===== config.mk =====
export PLATFORM = asap7
export DESIGN_NAME = secure_reg_requester
export DESIGN_NICKNAME = d
export VERILOG_FILES = /design/src/rtl/secure_reg_requester.sv
export SDC_FILE = /design/constraint.sdc
export NUM_CORES = 1
export LEC_CHECK = 0
export ABC_AREA = 1
export BUFFER_PORTS_ARGS = -buffer_cell BUFx2_ASAP7_75t_R
export CAP_MARGIN = 40
export CELL_PAD_IN_SITES_DETAIL_PLACEMENT = 0
export CELL_PAD_IN_SITES_GLOBAL_PLACEMENT = 1
export CORE_ASPECT_RATIO = 1.2
export CORE_MARGIN = 1
export CORE_UTILIZATION = 40
export CORNER = TC
export DETAILED_ROUTE_END_ITERATION = 12
export GPL_ROUTABILITY_DRIVEN = 0
export PLACE_DENSITY_LB_ADDON = 0.1
export SLEW_MARGIN = 20
export SYNTH_ARGS = -nofsm -noshare
export SYNTH_HDL_FRONTEND = slang
export SYNTH_SLANG_ARGS = --single-unit

===== constraint.sdc =====
# times in ps, capacitances in fF
create_clock -name clk -period 870 [get_ports clk]
set_input_delay 43.5 -clock clk [delete_from_list [all_inputs] [get_ports clk]]
set_output_delay 43.5 -clock clk [all_outputs]
set_load 5 [all_outputs]

===== src/rtl/secure_reg_requester.sv =====
// Initiator for the thread-gated secure register port: round-robin arbitration
// across requesting threads, local thread-0-only policy, ack timeout, tagged response.
module secure_reg_requester #(
   parameter int DATA_WIDTH  = 32,
   parameter int NUM_THREADS = 4,
   parameter int TID_WIDTH   = 2,
   parameter int TIMEOUT     = 15
) (
   input  logic                              clk,
   input  logic                              rst_n,
   input  logic [NUM_THREADS-1:0]            req,
   input  logic [NUM_THREADS-1:0]            req_we,
   input  logic [NUM_THREADS*DATA_WIDTH-1:0] req_wdata,
   output logic [NUM_THREADS-1:0]            gnt,
   output logic                              rsp_valid,
   output logic [TID_WIDTH-1:0]              rsp_tid,
   output logic [DATA_WIDTH-1:0]             rsp_rdata,
   output logic                              rsp_err,
   output logic                              reg_access_en,
   output logic                              reg_wr_en,
   output logic [TID_WIDTH-1:0]              reg_thread_id,
   output logic [DATA_WIDTH-1:0]             reg_data_in,
   input  logic [DATA_WIDTH-1:0]             reg_data_out,
   input  logic                              reg_ack
);

   typedef enum logic [1:0] {IDLE, ISSUE, WAIT, RESP} state_t;

   state_t               state;
   logic [TID_WIDTH-1:0] rr_ptr;
   logic [TID_WIDTH-1:0] cur_tid;
   logic [7:0]           wait_cnt;
   logic [TID_WIDTH-1:0] win_tid;
   logic                 win_found;

   // Scan from the highest offset down so the first requester at or after rr_ptr wins.
   always_comb begin
      // NOTE: every combinational output gets a default first so no path infers a latch.
      win_found = 1'b0;
      win_tid   = '0;
      gnt       = '0;
      for (int k = NUM_THREADS - 1; k >= 0; k--) begin
         if (req[(int'(rr_ptr) + k) % NUM_THREADS]) begin
            win_found = 1'b1;
            win_tid   = TID_WIDTH'((int'(rr_ptr) + k) % NUM_THREADS);
         end
      end
      if (state == IDLE && win_found && rst_n)
         gnt[win_tid] = 1'b1;
   end

   always_ff @(posedge clk or negedge rst_n) begin
      if (!rst_n) begin
         state         <= IDLE;
         rr_ptr        <= '0;
         cur_tid       <= '0;
         wait_cnt      <= '0;
         rsp_valid     <= 1'b0;
         rsp_tid       <= '0;
         rsp_rdata     <= '0;
         rsp_err       <= 1'b0;
         reg_access_en <= 1'b0;
         reg_wr_en     <= 1'b0;
         reg_thread_id <= '0;
         reg_data_in   <= '0;
      end else begin
         // NOTE: sequential state uses non-blocking assignments so every register
         // samples the pre-edge values regardless of statement order.
         reg_access_en <= 1'b0;
         rsp_valid     <= 1'b0;
         case (state)
            IDLE: begin
               if (win_found) begin
                  cur_tid <= win_tid;
                  rr_ptr  <= (win_tid == TID_WIDTH'(NUM_THREADS - 1)) ? '0
                                                                       : win_tid + TID_WIDTH'(1);
                  if (win_tid == '0) begin
                     reg_access_en <= 1'b1;
                     reg_wr_en     <= req_we[win_tid];
                     reg_thread_id <= win_tid;
                     reg_data_in   <= req_wdata[int'(win_tid)*DATA_WIDTH +: DATA_WIDTH];
                     state         <= ISSUE;
                  end else begin
                     // Policy denial: answered locally, the register never sees it.
                     rsp_valid <= 1'b1;
                     rsp_tid   <= win_tid;
                     rsp_err   <= 1'b1;
                     rsp_rdata <= '0;
                     state     <= RESP;
                  end
               end
            end
            ISSUE: begin
               wait_cnt <= '0;
               state    <= WAIT;
            end
            WAIT: begin
               // An ack in the final timeout cycle still counts as success.
               if (reg_ack) begin
                  rsp_valid <= 1'b1;
                  rsp_tid   <= cur_tid;
                  rsp_err   <= 1'b0;
                  rsp_rdata <= reg_wr_en ? '0 : reg_data_out;
                  state     <= RESP;
               end else if (wait_cnt == 8'(TIMEOUT - 1)) begin
                  rsp_valid <= 1'b1;
                  rsp_tid   <= cur_tid;
                  rsp_err   <= 1'b1;
                  rsp_rdata <= '0;
                  state     <= RESP;
               end else begin
                  wait_cnt <= wait_cnt + 8'd1;
               end
            end
            RESP: state <= IDLE;
            default: state <= IDLE;
         endcase
      end
   end

endmodule

===== asap7_excerpts/config.mk =====
# Some lines of asap7/config.mk
# A value set with ?= is a default, which the design's own settings replace.
export DONT_USE_CELLS          = *x1p*_ASAP7* *xp*_ASAP7*
export DONT_USE_CELLS          += SDF* ICG*
export IO_PLACER_H             ?= M4
export IO_PLACER_V             ?= M5
export PLACE_DENSITY ?= 0.60
export MIN_ROUTING_LAYER       ?= M2
export MIN_CLK_ROUTING_LAYER   ?= M4
export MAX_ROUTING_LAYER       ?= M7

===== asap7_excerpts/tech.lef =====
# Some lines of asap7/lef/asap7_tech_1x_201209.lef
LAYER M1
  TYPE ROUTING ;
  DIRECTION VERTICAL ;
  PITCH 0.036 ;
  WIDTH 0.018 ;
END M1
LAYER M2
  TYPE ROUTING ;
  DIRECTION HORIZONTAL ;
  WIDTH 0.018 ;
  PITCH 0.045 0.036 ;
END M2
LAYER M3
  TYPE ROUTING ;
  DIRECTION VERTICAL ;
  PITCH 0.036 ;
  WIDTH 0.018 ;
END M3
LAYER M4
  TYPE ROUTING ;
  DIRECTION HORIZONTAL ;
  PITCH 0.048 ;
  WIDTH 0.024 ;
END M4
LAYER M5
  TYPE ROUTING ;
  DIRECTION VERTICAL ;
  PITCH 0.048 ;
  WIDTH 0.024 ;
END M5
LAYER M6
  TYPE ROUTING ;
  DIRECTION HORIZONTAL ;
  PITCH 0.064 ;
  WIDTH 0.032 ;
END M6
LAYER M7
  TYPE ROUTING ;
  DIRECTION VERTICAL ;
  PITCH 0.064 ;
  WIDTH 0.032 ;
  TYPE ROUTING ;
  DIRECTION VERTICAL ;
END M7
# Some lines of asap7/lef/asap7sc7p5t_28_R_1x_220121a.lef
SITE asap7sc7p5t
  CLASS CORE ;
  SIZE 0.054 BY 0.270 ;
END asap7sc7p5t

===== asap7_excerpts/setRC.tcl =====
# Some lines of asap7/setRC.tcl
# Resistance in kohm and capacitance in fF, per um of wire. Final timing uses extracted values instead.
set_layer_rc -layer M2 -resistance 4.62311E-02 -capacitance 1.84542E-01
set_layer_rc -layer M3 -resistance 3.63251E-02 -capacitance 1.53955E-01
set_layer_rc -layer M4 -resistance 2.03083E-02 -capacitance 1.89434E-01
set_layer_rc -layer M5 -resistance 1.93005E-02 -capacitance 1.71593E-01
set_layer_rc -layer M6 -resistance 1.18619E-02 -capacitance 1.76146E-01
set_layer_rc -layer M7 -resistance 1.25311E-02 -capacitance 1.47030E-01
set_wire_rc -signal -resistance 3.23151E-02 -capacitance 1.73323E-01
set_wire_rc -clock -resistance 5.13971E-02 -capacitance 1.44549E-01

===== asap7_excerpts/cells.lib =====
/* Parts of the Liberty data used for synthesis and timing (excerpt, values as in the source). It
   holds, for a selection of cell families, the type with the most instances after synthesis (run
   1). It also covers part of the worst setup path after layout (run 1). Some of that path's arcs
   have their delay table, with only the index points near the path's slews and loads. Of an arc's
   conditions, only those that set its delay on the path are kept. Units and nominal conditions, the
   same in each file, are given once. Other cells, attributes and tables are omitted. */
/* asap7/lib/NLDM/asap7sc7p5t_INVBUF_RVT_TT_nldm_220122.lib.gz */
library (asap7sc7p5t_INVBUF_RVT_TT_nldm_211120) {
  delay_model : table_lookup;
  capacitive_load_unit (1,ff);
  leakage_power_unit : "1pW";
  time_unit : "1ps";
  voltage_unit : "1V";
  input_threshold_pct_fall : 50;
  input_threshold_pct_rise : 50;
  nom_temperature : 25;
  nom_voltage : 0.7;
  output_threshold_pct_fall : 50;
  output_threshold_pct_rise : 50;
  slew_lower_threshold_pct_fall : 10;
  slew_lower_threshold_pct_rise : 10;
  slew_upper_threshold_pct_fall : 90;
  slew_upper_threshold_pct_rise : 90;
  operating_conditions (PVT_0P7V_25C) {
    process : 1;
    temperature : 25;
    voltage : 0.7;
  }
  lu_table_template (delay_template_7x7_x1) {
    variable_1 : input_net_transition;
    variable_2 : total_output_net_capacitance;
  }
  cell (BUFx3_ASAP7_75t_R) {
    area : 0.08748;
    pin (Y) {
      direction : output;
      function : "A";
      max_capacitance : 92.16;
      timing () {
        related_pin : "A";
        timing_sense : positive_unate;
        timing_type : combinational;
        cell_fall (delay_template_7x7_x1) {
          index_1 ("20, 40");
          index_2 ("23.04, 46.08");
          values ( \
            "47.1618, 72.2073", \
            "53.6814, 78.6843" \
          );
        }
      }
    }
    pin (A) {
      direction : input;
      capacitance : 0.62959;
    }
  }
  cell (INVx1_ASAP7_75t_R) {
    area : 0.04374;
    leakage_power () {
      value : 51.1588;
    }
    pin (Y) {
      direction : output;
      function : "!A";
      max_capacitance : 46.08;
    }
    pin (A) {
      direction : input;
      capacitance : 0.619928;
    }
  }
  cell (INVx2_ASAP7_75t_R) {
    area : 0.05832;
    pin (Y) {
      direction : output;
      function : "!A";
      max_capacitance : 92.16;
      timing () {
        related_pin : "A";
        timing_sense : negative_unate;
        timing_type : combinational;
        cell_rise (delay_template_7x7_x1) {
          index_1 ("10, 20, 40");
          index_2 ("1.44, 2.88");
          values ( \
            "8.27935, 11.1874", \
            "11.0707, 14.8192", \
            "14.8689, 20.0835" \
          );
        }
      }
    }
    pin (A) {
      direction : input;
      capacitance : 1.19281;
    }
  }
}
/* asap7/lib/NLDM/asap7sc7p5t_OA_RVT_TT_nldm_211120.lib.gz */
library (asap7sc7p5t_OA_RVT_TT_nldm_211120) {
  lu_table_template (delay_template_7x7_x1) {
    variable_1 : input_net_transition;
    variable_2 : total_output_net_capacitance;
  }
  cell (OAI21x1_ASAP7_75t_R) {
    area : 0.11664;
    leakage_power () {
      value : 140.085;
    }
    pin (Y) {
      direction : output;
      function : "(!A1 * !A2) + (!B)";
      max_capacitance : 46.08;
      timing () {
        related_pin : "B";
        timing_sense : negative_unate;
        timing_type : combinational;
        when : "(!A1 * A2)";
        cell_fall (delay_template_7x7_x1) {
          index_1 ("5, 10, 20");
          index_2 ("2.88, 5.76, 11.52");
          values ( \
            "14.5718, 22.8155, 39.2879", \
            "16.1018, 24.424, 40.7615", \
            "19.373, 27.5656, 44.0847" \
          );
        }
      }
    }
    pin (A1) {
      direction : input;
      capacitance : 1.1124;
    }
    pin (A2) {
      direction : input;
      capacitance : 0.952497;
    }
    pin (B) {
      direction : input;
      capacitance : 1.25069;
    }
  }
}
/* asap7/lib/NLDM/asap7sc7p5t_SEQ_RVT_TT_nldm_220123.lib */
library (asap7sc7p5t_SEQ_RVT_TT_nldm_220123) {
  lu_table_template (delay_template_7x7) {
    variable_1 : input_net_transition;
    variable_2 : total_output_net_capacitance;
  }
  cell (DFFASRHQNx1_ASAP7_75t_R) {
    area : 0.37908;
    leakage_power () {
      value : 288.555;
    }
    pin (QN) {
      direction : output;
      function : "IQN";
      max_capacitance : 46.08;
      timing () {
        related_pin : "CLK";
        timing_sense : non_unate;
        timing_type : rising_edge;
        cell_fall (delay_template_7x7) {
          index_1 ("20, 40, 80");
          index_2 ("11.52, 23.04");
          values ( \
            "107.359, 146.133", \
            "113.046, 151.79", \
            "121.274, 160.028" \
          );
        }
      }
    }
    pin (CLK) {
      direction : input;
      capacitance : 0.462899;
    }
    pin (D) {
      direction : input;
      capacitance : 0.561679;
    }
    pin (RESETN) {
      direction : input;
      capacitance : 0.73979;
    }
    pin (SETN) {
      direction : input;
      capacitance : 1.07945;
    }
    ff (IQN,IQNN) {
      clear : "!SETN";
      clocked_on : "CLK";
      next_state : "!D";
      preset : "!RESETN";
    }
  }
}
/* asap7/lib/NLDM/asap7sc7p5t_SIMPLE_RVT_TT_nldm_211120.lib.gz */
library (asap7sc7p5t_SIMPLE_RVT_TT_nldm_211120) {
  lu_table_template (delay_template_7x7_x1) {
    variable_1 : input_net_transition;
    variable_2 : total_output_net_capacitance;
  }
  cell (NAND2x1_ASAP7_75t_R) {
    area : 0.08748;
    leakage_power () {
      value : 91.2355;
    }
    pin (Y) {
      direction : output;
      function : "(!A) + (!B)";
      max_capacitance : 46.08;
    }
    pin (A) {
      direction : input;
      capacitance : 0.990183;
    }
    pin (B) {
      direction : input;
      capacitance : 0.990331;
    }
  }
  cell (NAND2x2_ASAP7_75t_R) {
    area : 0.1458;
    pin (Y) {
      direction : output;
      function : "(!A) + (!B)";
      max_capacitance : 92.16;
      timing () {
        related_pin : "A";
        timing_sense : negative_unate;
        timing_type : combinational;
        cell_fall (delay_template_7x7_x1) {
          index_1 ("20, 40");
          index_2 ("2.88, 5.76");
          values ( \
            "13.0343, 17.5274", \
            "16.1821, 21.4643" \
          );
        }
      }
    }
    pin (A) {
      direction : input;
      capacitance : 1.92205;
    }
    pin (B) {
      direction : input;
      capacitance : 2.03952;
    }
  }
}

-- After elaboration in Yosys (flattened, before gate mapping)
Index checks and enable logic that the tools add are counted.
Widths: inputs -> output; s select.
- add/subtract/negate cells: 5
- $lt $le $gt $ge: 6
- equal/unequal tests: 10
- shifts and indexed selects: 1
- mux-type cells: 57
- bitwise gates (word level): 3
- reduce and logical (&&, ||, !) cells: 15
- operator list (cell ; number):
    $mux 32 ; 5
    $shiftx 128x8->32 ; 1
    $pmux 32 s2 ; 1
    $mux 2 ; 13
    $mux 1 ; 24
    $mux 8 ; 2
    $pmux 8 s2 ; 1
    $lt 3x4->1 const B ; 3
    $bmux 1 s2 ; 5
    $add 8x1->8 const B ; 1
    $eq 8x4->1 const B ; 1
    $ne 2x2->1 const B ; 4
    $pmux 2 s4 ; 1
    $eq 2x2->1 const B ; 3
    $lt 2x3->1 const B ; 2
    $reduce_and 3->1 ; 2
    $reduce_or 2->1 ; 3
    $add 2x1->2 const B ; 2
    $add 2x2->2 const B ; 2
    $logic_not 2->1 ; 2
    $mux 4 ; 1
    $pmux 1 s2 ; 2
    $pmux 2 s2 ; 1
    $reduce_and 2->1 ; 2
    other kinds (8) ; 13
- bits in registers: 86
- input bits: 171
- output and inout bits: 76

-- Longest topological paths before layout
Gate-level depths: netlist (run 1).
- depth in word-level cells: 15
- gate-level depth with buffers: 13
- mapped depth without buffers: 12

-- Worst setup path after synthesis (run 1)
OpenSTA, ideal clock, no wires.
- kind: reg-to-output
- start point: register rr_ptr[0]
- end point: output gnt[1]
- arrival time: 323.1 ps
- setup slack: 503.4 ps
- cell stages (with the launch flop): 12
- buffers on the path: 3
- cells stage by stage: DFFASRHQNx1 -> BUFx6f -> BUFx12f -> NOR2x2 -> NOR2x1 -> NOR2x1 -> NOR2x1 -> AOI21x1 -> NAND2x2 -> NAND2x1 -> BUFx2 -> AND3x1
- word-level cells in the longest chain between the ends: 13
- RTL lines (element ; line ; RTL):
    start, declared ; 30 ; logic [TID_WIDTH-1:0] rr_ptr;
    start signal, assigned ; 75 ; rr_ptr <= (win_tid == TID_WIDTH'(NUM_THREADS - 1)) ? '0
    $add 2x2->2 ; 43, 45 ;
    $bmux 1 s2 ; 43 ; if (req[(int'(rr_ptr) + k) % NUM_THREADS]) begin
    $mux 1 (implied by the code) (2 in series) ; 43 ;
    $mux 2 (4 in series) ; 43 ;
    $lt 2x3->1 (implied by the code) / $ge 2x1->1 (equally long branches) ; 49 ; gnt[win_tid] = 1'b1;
    $logic_and 1x1->1 (implied by the code) ; 49 ;
    $mux 1 (implied by the code) ; 49 ;
    $demux 1 s2 ; 49 ;
    $mux 4 (*) ; 48 ; if (state == IDLE && win_found && rst_n)
    end, declared ; 14 ; output logic [NUM_THREADS-1:0] gnt,
Mark *: on every way between the ends. The rest lies on a longest branch, timed or not. The select of a mux whose other input is x is not followed.

-- Worst setup path in the final report (run 1)
- start point: register rr_ptr[0]
- end point: register rsp_rdata[5]
- word-level cells in the longest chain between the ends: 11
- RTL lines (element ; line ; RTL):
    $add 2x2->2 ; 43, 45 ;
    $bmux 1 s2 ; 43 ;
    $mux 1 (implied by the code) (2 in series) ; 43 ;
    $mux 2 (4 in series) ; 43 ;
    $logic_not 2->1 ; 77 ; if (win_tid == '0) begin
    $ne 2x2->1 (no line) ; -- ;
    $reduce_and 4->1 (no line) (*) ; -- ;
    end signal, assigned ; 103 ; rsp_rdata <= reg_wr_en ? '0 : reg_data_out;
    end, declared ; 17 ; output logic [DATA_WIDTH-1:0] rsp_rdata,
Marks and branches as above.
A chain may end at the register's enable or synchronous reset.

-- The excerpt's cells in the synthesized netlist (run 1)
- instances and area (cell type ; number ; area (sq um)):
    OAI21x1 ; 127 ; 14.813
    INVx1 ; 103 ; 4.505
    DFFASRHQNx1 ; 86 ; 32.601
    NAND2x1 ; 55 ; 4.811
    NAND2x2 ; 4 ; 0.583
    INVx2 ; 3 ; 0.175
    types not in the excerpt (22) ; 150 ; 14.478
    all cells ; 528 ; 71.967

-- Worst setup path after layout (run 1), arc by arc
With extracted wires. A load is pins plus wire; the timer also models wire resistance, so a delay can differ from the table's value at that load.
- kind: reg-to-reg
- clock arrival at the launching flip-flop: 64.6 ps
- arc by arc (cell type ; timing arc ; edges ; input wire delay (ps) ; input slew (ps) ; output load (fF) ; arc delay (ps)):
    DFFASRHQNx1 ; CLK->QN ; rise->fall ; 0.0 ; 27.2 ; 18.18 ; 129.4
    NAND2x1 ; A->Y ; fall->rise ; 4.7 ; 146.0 ; 2.95 ; 58.0
    INVx1 ; A->Y ; rise->fall ; 0.3 ; 62.8 ; 1.00 ; 17.7
    OAI21x1 ; A2->Y ; fall->rise ; 0.1 ; 20.1 ; 2.80 ; 22.4
    NAND2x2 ; A->Y ; rise->fall ; 0.3 ; 37.1 ; 3.56 ; 16.8
    INVx2 ; A->Y ; fall->rise ; 0.3 ; 20.6 ; 1.34 ; 10.9
    OAI21x1 ; B->Y ; rise->fall ; 0.1 ; 11.6 ; 3.25 ; 17.6
    NAND2x2 ; B->Y ; fall->rise ; 0.2 ; 26.3 ; 24.79 ; 57.6
    NAND3x2 ; C->Y ; rise->fall ; 3.3 ; 128.9 ; 2.09 ; 20.4
    BUFx3 ; A->Y ; fall->fall ; 0.2 ; 30.1 ; 38.24 ; 60.9
    AOI21x1 ; A2->Y ; fall->rise ; 1.6 ; 101.8 ; 5.05 ; 49.0
    INVx3 ; A->Y ; rise->fall ; 0.5 ; 64.9 ; 36.32 ; 52.3
    OAI21x1 ; A2->Y ; fall->rise ; 22.2 ; 123.3 ; 0.65 ; 26.2
- arrival time: 637.7 ps
- data required time: 915.7 ps
- setup slack: 278.0 ps

==> reports/results.ini, run 1 <==
[outcome]
status=finished clean

[placement]
io_buffers=176
dp.cells=873
dp_hpwl_um=1195
pre_cts_ws_ps=279.6

[critical_path]
slowest_delay_ps=129
cp_cell_sequence=NAND2x1 -> INVx1 -> OAI21x1 -> NAND2x2 -> INVx2 -> OAI21x1 -> NAND2x2 -> NAND3x2 -> BUFx3 -> AOI21x1 -> INVx3 -> OAI21x1
crit_type=flip-flop to flip-flop
required_ps=916
worstPathArrival_ps=638
slowest_stage=DFFASRHQNx1
cp_max_fo=34
worst-r2r-setup-slack_ps=278
worstSetupEndpointType=flip-flop
cp_common_cell=OAI21x1
startpoint_type=flip-flop

[global_routing]
gr-total-overflow=0
grt_start_max_net_pins=54
grt_pass1_vias=5560
groute.usage.overall_pct=8.632
grt_pass1_wl_um=2645

[yosys]
ys_top_cells_by_count=OAI21x1 (127), INVx1 (103), DFFASRHQNx1 (86)
synth.avg_cell_area_um2=0.1363
synth_top_cell_by_area=DFFASRHQNx1
ys_seq_area_share_pct=45.30
ys_async_sr_fraction_pct=100.0
yosysWarningCount=1
yosys-top-cells-area=DFFASRHQNx1 (45%), OAI21x1 (21%), NAND2x1 (6.7%)
yosysUniqueCellTypes=28
synth_area_um2=71.97
ys.flop_type=DFFASRHQNx1
yosysMostFrequentCell=OAI21x1
netlist.area_leader.share_pct=45.30
synth-seq-cells=86
syn-instance-count=528

[run]
maxCapViolations=0

[clocking]
cts_tree=done
root_buffer=BUFx4
cts_max_level=3
cts_max_path_buffers=2
cts.sinks=86
cts_setup_buffers=0
cts_made_buffers=9
insertion_delay_ps=65
clk_pin_slew_ps=28

[pwr]
finalPower_uw=822.1
peakVddDrop_mv=2.626
powerDensity_mw_per_mm2=8544
cellLeakagePower_uw=0.06409

[floorplanning]
die_area_um2=237.8
dieHeight_um=16.69
floorplan.initialDensity_pct=40.45
core_region_area_um2=177.9
ioPinCount=247
die_w_um=14.24
placement_rows=54

[timing]
hold_viol_final=0
relSlewSlack_pct=28.76
finalSetupViolations=0
final.min_clock_period_ps=592.0
rsz0062_at_grt=false
layout_worst_path_cycle_share_pct=68.04
tightest_slew_ps=228.0
fmax_mhz=1689
skew_ps=3.903
fin_setup_tns_ps=0
setup_slack_ps=278.0
slew_viol_final=0

[cells_and_area]
area_growth_pct=33.69
regArea_um2=32.60
drive_gt1_share_pct=34.55
antennaDiodeCount=0
fill_cells=992
multi_input_area_um2=31.90
fin_util_pct=54.07
nets=1014
fin_cells=956

[routing]
drt-initial-drc-count=105
dr.pass1.iters=5
finalWirelength_um=1613
via_count=5587
routedWlPerCell_um=1.687
ant_nets=0
viasPerCell=5.844
route.detailed.drc=0

[worst_hold_path]
hold_path_class=primary input to flip-flop

registers in the layout (all words and copies together) (netlist names):
register / count
reg_wr_en: 1
state: 2
rr_ptr: 2
rsp_err: 1
reg_access_en: 1
reg_data_in: 32
rsp_valid: 1
rsp_rdata: 32
wait_cnt: 8
reg_thread_id: 2
rsp_tid: 2
cur_tid: 2
per-layer routing:
layer	wire [µm]	GRT usage, %
M2	570	17.92
M3	788	17.45
M4	178	3.855
M5	76	3.231
M6	0	0
M7	0	0
final timing paths:
path,start,depth (start not counted),to
worst min register to register,rsp_rdata[27],1,rsp_rdata[27]
max in group asynchronous,rst_n,4,reg_data_in[13]
worst max register to register,rr_ptr[0],12,rsp_rdata[5]
min in group asynchronous,rst_n,3,rsp_rdata[14]
worst min-delay path,req_wdata[51],4,reg_data_in[19]
worst max-delay path,rr_ptr[0],12,rsp_rdata[5]
critical path, delay by kind of cell (launching register included):
family                 cells  cell delay (ps)
AO/OA/AOI/OAI              4              115
buffers and inverters      4              142
flip-flops                 1              129
AND/OR/NAND/NOR            4              153
area by class of cell:
| class | count | area share, % |
|---|---|---|
| Sequential cell | 86 | 33.88 |
| Multi-Input combinational cell | 305 | 33.16 |
| Timing Repair Buffer | 247 | 18.79 |
| Inverter | 108 | 5.016 |
| Tie cell | 86 | 3.910 |
| Tap cell | 108 | 3.273 |
| Clock buffer | 11 | 1.243 |
| Clock inverter | 5 | 0.7274 |
what timing repair did:
action | 4_1_cts | 5_1_grt
hold buffers | 66 | 1
hold endpoints to repair | 98 | 3
setup endpoints to repair | 0 | 0
gates resized for setup | 0 | 0
cells in the final DEF (no fill, tap or decap), types with 5 or more instances in the layout:
cell type / Yosys / routed
BUFx4: 0 / 9
NAND2x1: 55 / 55
BUFx2: 20 / 243
NOR2x1: 29 / 29
OAI21x1: 127 / 127
AND2x2: 9 / 9
AND3x1: 8 / 8
INVx1: 103 / 103
BUFx3: 0 / 5
AOI21x1: 12 / 12
AO21x1: 38 / 38
OA21x2: 6 / 6
DFFASRHQNx1: 86 / 86
TIEHIx1: 1 / 86
metrics by stage:
| step | area (µm²) | hold WS, ps |
|---|---|---|
| final | 96.21 | 8.545 |
| after global routing | 96.21 | 4.501 |
| after CTS | 96.14 | 0.5849 |
| after detailed placement | 89.43 | 56.48 |
| after global placement | 89.43 | 56.08 |
| after floorplan | 75.68 | 22.34 |
logic make-up after synthesis:
group                  synth area share (%)
AND/OR/NAND/NOR                       14.61
AO/OA/AOI/OAI                         28.83
other                               0.06078
XOR/XNOR                             0.8914
buffers and inverters                 10.31
flip-flops                            45.30
power breakdown:
part	internal (µW)	switching, µW	leakage (µW)
registers	180	33.7	0.0139
logic	171	365	0.0481
clock network	27.9	43.7	0.00205
(Power assumes the default switching activity.)
==> run 2: changes to the inputs <==
Settings changed: CORE_UTILIZATION 40 to 34.
Clock period 870 ps to 520 ps, I/O delays scaled along.
==> reports/results.ini, run 2 (synthesis results as in run 1) <==
[cells_and_area]
fin_cells=1067
design_area_um2=104.4
final_common_cell=BUFx2
area_growth_pct=45.08
nets=1117
reg.largest.list=reg_data_in x32, rsp_rdata x32, wait_cnt x8
antennaDiodeCount=0
drive_gt1_share_pct=41.64
layout_common_cells=BUFx2 (338), OAI21x1 (127), INVx1 (103)
fill_cells=1138

[critical_path]
worstPathArrival_ps=458
slowest_stage=DFFASRHQNx1
worstSetupEndpointType=output pin
required_ps=494
crit_type=flip-flop to output pin
startpoint_type=flip-flop
cp_top_family=buffers and inverters
cp_max_fo=30
cp-startpoint=rr_ptr[0]
r2r-start=rr_ptr[0]
cp_cell_sequence=BUFx3 -> INVx3 -> NAND2x1 -> AOI21x1 -> NOR2x1 -> INVx1 -> AOI21x1 -> NAND2x2 -> BUFx3 -> NAND2x1 -> AND3x1 -> BUFx2
critPathBufInv=5
slowest_delay_ps=58

[timing]
relSlewSlack_pct=57.23
final.min_clock_period_ps=484.2
hold_viol_final=0
layout_worst_path_cycle_share_pct=93.11
fmax_mhz=2065
skew_ps=3.797
fin_setup_tns_ps=0
finalSetupViolations=0
slew_viol_final=0
rsz0062_at_grt=false
tightest_slew_ps=136.9

[floorplanning]
core_region_area_um2=207.2
ioPinCount=247
floorplan.initialDensity_pct=34.74
die_area_um2=274.1
die_w_um=15.28
dieHeight_um=17.94
placement_rows=58

[global_routing]
groute.usage.overall_pct=7.825
grt_pass1_vias=6024
gr-total-overflow=0
grt_pass1_wl_um=2795
grt_start_max_net_pins=37

[clocking]
cts_tree=done
cts_max_level=3
insertion_delay_ps=65
root_buffer=BUFx4
ctsResizeCount=0
cts_max_path_buffers=2
clk_pin_slew_ps=27
cts_made_buffers=9
cts.sinks=86

[pwr]
peakVddDrop_mv=3.840
cellLeakagePower_uw=0.07260
powerDensity_mw_per_mm2=14110
finalPower_uw=1473

[routing]
routedWlPerCell_um=1.622
via_count=6052
finalWirelength_um=1731
dr.pass1.iters=4
ant_nets=0
viasPerCell=5.672
route.detailed.drc=0
drt-initial-drc-count=99

[placement]
dpl-instance-area_um2=90.72
dp_hpwl_um=1272
io_buffers=176
dp.cells=889

[outcome]
status=finished clean

[run]
maxCapViolations=0

[worst_hold_path]
hold_path_class=primary input to asynchronous set/reset pin

-- run 2: cell types whose count changed in the layout (fill, tap and decap cells not counted) --
cell,change
BUFx10,+2
BUFx2,+95
BUFx16f,+1
BUFx6f,+2
INVx3,+1
BUFx3,+5
INVx4,-2
CKINVDCx5p33,-1
-- run 2: cell type report --
class                      instances  area [µm²]  share of cell area [%]
timing repair buffer             350       26.05                   24.95
clock inverter                     3      0.2770                  0.2653
sequential                        86       32.60                   31.22
tap                              116       3.383                   3.240
tie                               86       3.762                   3.603
multi-input combinational        305       31.90                   30.55
clock buffer                      13       1.604                   1.536
inverter                         108       4.826                   4.622
-- run 2: repair_timing --
item / 4_1_cts / 5_1_grt
hold buffers: 162 / 0
endpoints found under the hold margin: 88 / 0
setup buffers: 0 / 0
-- run 2: where the power goes --
| group | total, µW | switching [µW] | leakage [µW] | internal, µW |
|---|---|---|---|---|
| registers | 351 | 49.6 | 0.0139 | 302 |
| logic | 992 | 643 | 0.0563 | 350 |
| clock network | 129 | 69.1 | 0.00240 | 60.2 |
| total | 1470 | 761 | 0.0726 | 712 |
-- run 2: through the flow --
step           utilization (%)  worst slack [ps]  hold WS (ps)
2_1_floorplan                -             170.9         4.837
3_5_place_dp             43.79             84.24         34.82
3_3_place_gp             43.63             88.50         34.07
6_report                 50.39             35.84         4.566
4_1_cts                  50.39             29.93         4.191
5_1_grt                  50.39             10.52         2.465
-- run 2: worst register-to-register path, delay by kind of cell, from the launching register on --
kind | cells | stage delay (ps)
buffers and inverters | 6 | 186
and+or+nand+nor | 4 | 108
AOI/OAI and AO/OA | 4 | 88
DFF | 1 | 58
-- run 2: worst paths after layout --
kind | end | slack, ps | depth (start not counted)
max reg2reg | reg_data_in[31] | 60 | 14
min in group clk | reg_data_in[0] | 7 | 5
max in group asynchronous | rsp_rdata[4] | 435 | 4
min | rsp_rdata[13] | 5 | 3
max | gnt[1] | 36 | 12
min reg2reg | rsp_rdata[8] | 55 | 1
-- run 2: metal layers --
| layer | wire, µm | global-route usage [%] |
|---|---|---|
| M2 | 656 | 17.50 |
| M6 | 0 | 0 |
| M3 | 806 | 15.24 |
| M7 | 0 | 0 |
| M4 | 194 | 3.110 |
| M5 | 73 | 2.725 |
==> run 3: changes to the inputs <==
Settings changed: CORE_ASPECT_RATIO 1.2 to 0.8.
==> reports/results.ini, run 3 (synthesis results as in run 1) <==
[cells_and_area]
final_common_cell=BUFx2
area_growth_pct=45.12
fill_cells=1140
reg.largest.list=reg_data_in x32, rsp_rdata x32, wait_cnt x8
layout_common_cells=BUFx2 (338), OAI21x1 (127), INVx1 (103)
drive_gt1_share_pct=41.82
antennaDiodeCount=0
nets=1120

[floorplanning]
dieHeight_um=15.01
floorplan.initialDensity_pct=35.01
ioPinCount=247
die_w_um=18.27
die_area_um2=274.2
placement_rows=47
core_region_area_um2=205.6

[critical_path]
required_ps=494
crit_type=flip-flop to output pin
slowest_delay_ps=64
cp_common_cell=NAND2x1
critPathBufInv=5
cp_max_fo=33
slowest_stage=DFFASRHQNx1
worstPathArrival_ps=439
cp_top_family=buffers and inverters
worstSetupEndpointType=output pin
cp_cell_sequence=BUFx6f -> BUFx3 -> NAND2x1 -> INVx1 -> OAI21x1 -> NAND2x1 -> OAI21x1 -> NAND2x2 -> NAND2x1 -> BUFx6f -> AND3x1 -> BUFx2
startpoint_type=flip-flop

[routing]
drt-initial-drc-count=94
ant_nets=0
route.m3.wl_um=811
route.detailed.drc=0
via_count=6118
wl_m4_um=166
finalWirelength_um=1797
dr.pass1.iters=3
wl_m2_um=724
viasPerCell=5.838
routedWlPerCell_um=1.715

[pwr]
power_frac_comb_pct=67.8
power.switching_uw=774.6
peakVddDrop_mv=4.285
seqPwrFrac_pct=23.8
powerDensity_mw_per_mm2=14130
cellLeakagePower_uw=0.07295
p_int_uw=701.1
p_sw_share_pct=52.49
power.share.clock_pct=8.4

[global_routing]
groute.usage.overall_pct=8.167
grt_start_max_net_pins=56
gr-total-overflow=0
grt_pass1_vias=6054
use_m4_pct=3.202
grtUsagem3_pct=15.50
grt_pass1_wl_um=2922
busiest_layer=M2
grt_util_m2_pct=18.57

[clocking]
cts_made_buffers=9
clk_pin_slew_ps=28
cts_tree=done
cts_max_level=3
insertion_delay_ps=67
cts_max_path_buffers=2
cts.sinks=86
root_buffer=BUFx4

[timing]
fin_hold_ws_ps=4.976
fin_setup_tns_ps=0
hold_viol_final=0
relSlewSlack_pct=54.46
final.min_clock_period_ps=464.9
slew_viol_final=0
tightest_slew_ps=145.7
finalSetupViolations=0
rsz0062_at_grt=false
fmax_mhz=2151
skew_ps=4.467
layout_worst_path_cycle_share_pct=89.40

[worst_hold_path]
hold_path_class=primary input to flip-flop

[outcome]
status=finished clean

[run]
maxCapViolations=0

[placement]
io_buffers=176
dp_hpwl_um=1282

## run 3: cell count changes in the layout (fill, tap and decap cells not counted), sizes merged
cell and change:
CKINVDC +2, INV +1
## run 3: final timing paths
kind,slack [ps],from,cells after the start,to
min in group asynchronous,16,rst_n,4,wait_cnt[0]
setup reg to reg,107,rr_ptr[0],13,reg_data_in[17]
setup / recovery,55,rr_ptr[0],12,gnt[1]
hold reg to reg,55,rsp_rdata[22],1,rsp_rdata[22]
max in group asynchronous,433,rst_n,5,reg_data_in[20]
hold / removal,5,req_wdata[32],5,reg_data_in[0]
## run 3: worst register-to-register path, delay by kind of cell, from the launching register on
family                 cells  stage delay, ps
buffers and inverters      5             139
DFF                        1              64
AOI/OAI and AO/OA          3              57
and+or+nand+nor            5             147
## run 3: metrics by stage
| stage | cell area, µm² | util (%) | cells | setup slack [ps] | power, µW |
|---|---|---|---|---|---|
| after floorplan | 75.68 | - | 613 | 170.9 | 1126 |
| after global placement | 89.73 | 43.65 | 865 | 72.79 | 1276 |
| after detailed placement | 89.73 | 43.65 | 865 | 72.69 | 1284 |
| after CTS | 103.7 | 50.45 | 1043 | 14.53 | 1479 |
| after global routing | 104.4 | 50.80 | 1048 | 37.80 | 1541 |
| final | 104.4 | 50.80 | 1048 | 55.10 | 1476 |
## run 3: what timing repair did
item | in CTS | in global routing
hold endpoints to repair | 97 | 5
hold buffers | 162 | 1
setup endpoints to repair | 0 | 2
resized for setup | 0 | 0
setup buffers | 0 | 3
## run 3: final cells by class
type	count	area (µm²)	share of cell area (%)
inverters	108	4.826	4.621
clock buffers	10	1.123	1.075
repair buffers	353	26.42	25.30
tie cells	86	3.762	3.602
clock inverters	6	1.064	1.019
well taps	94	2.741	2.625
flip-flops and latches	86	32.60	31.22
multi-input cells	305	31.90	30.55
## run 3: layer usage
metal,vias up,part of all wire [%]
M1,2421,-
M2,3310,40
M3,302,45
M4,85,9.2
M5,0,5.2
M6,0,0
M7,-,0
## run 3: power groups by stage
| stage | logic, µW | registers, µW | clock network [µW] |
|---|---|---|---|
| 3_3_place_gp | 915 | 362 | 0 |
| 2_1_floorplan | 777 | 350 | 0 |
| 4_1_cts | 996 | 356 | 127 |
| 6_report | 1000 | 351 | 124 |
| 3_5_place_dp | 922 | 362 | 0 |
| 5_1_grt | 1050 | 356 | 134 |
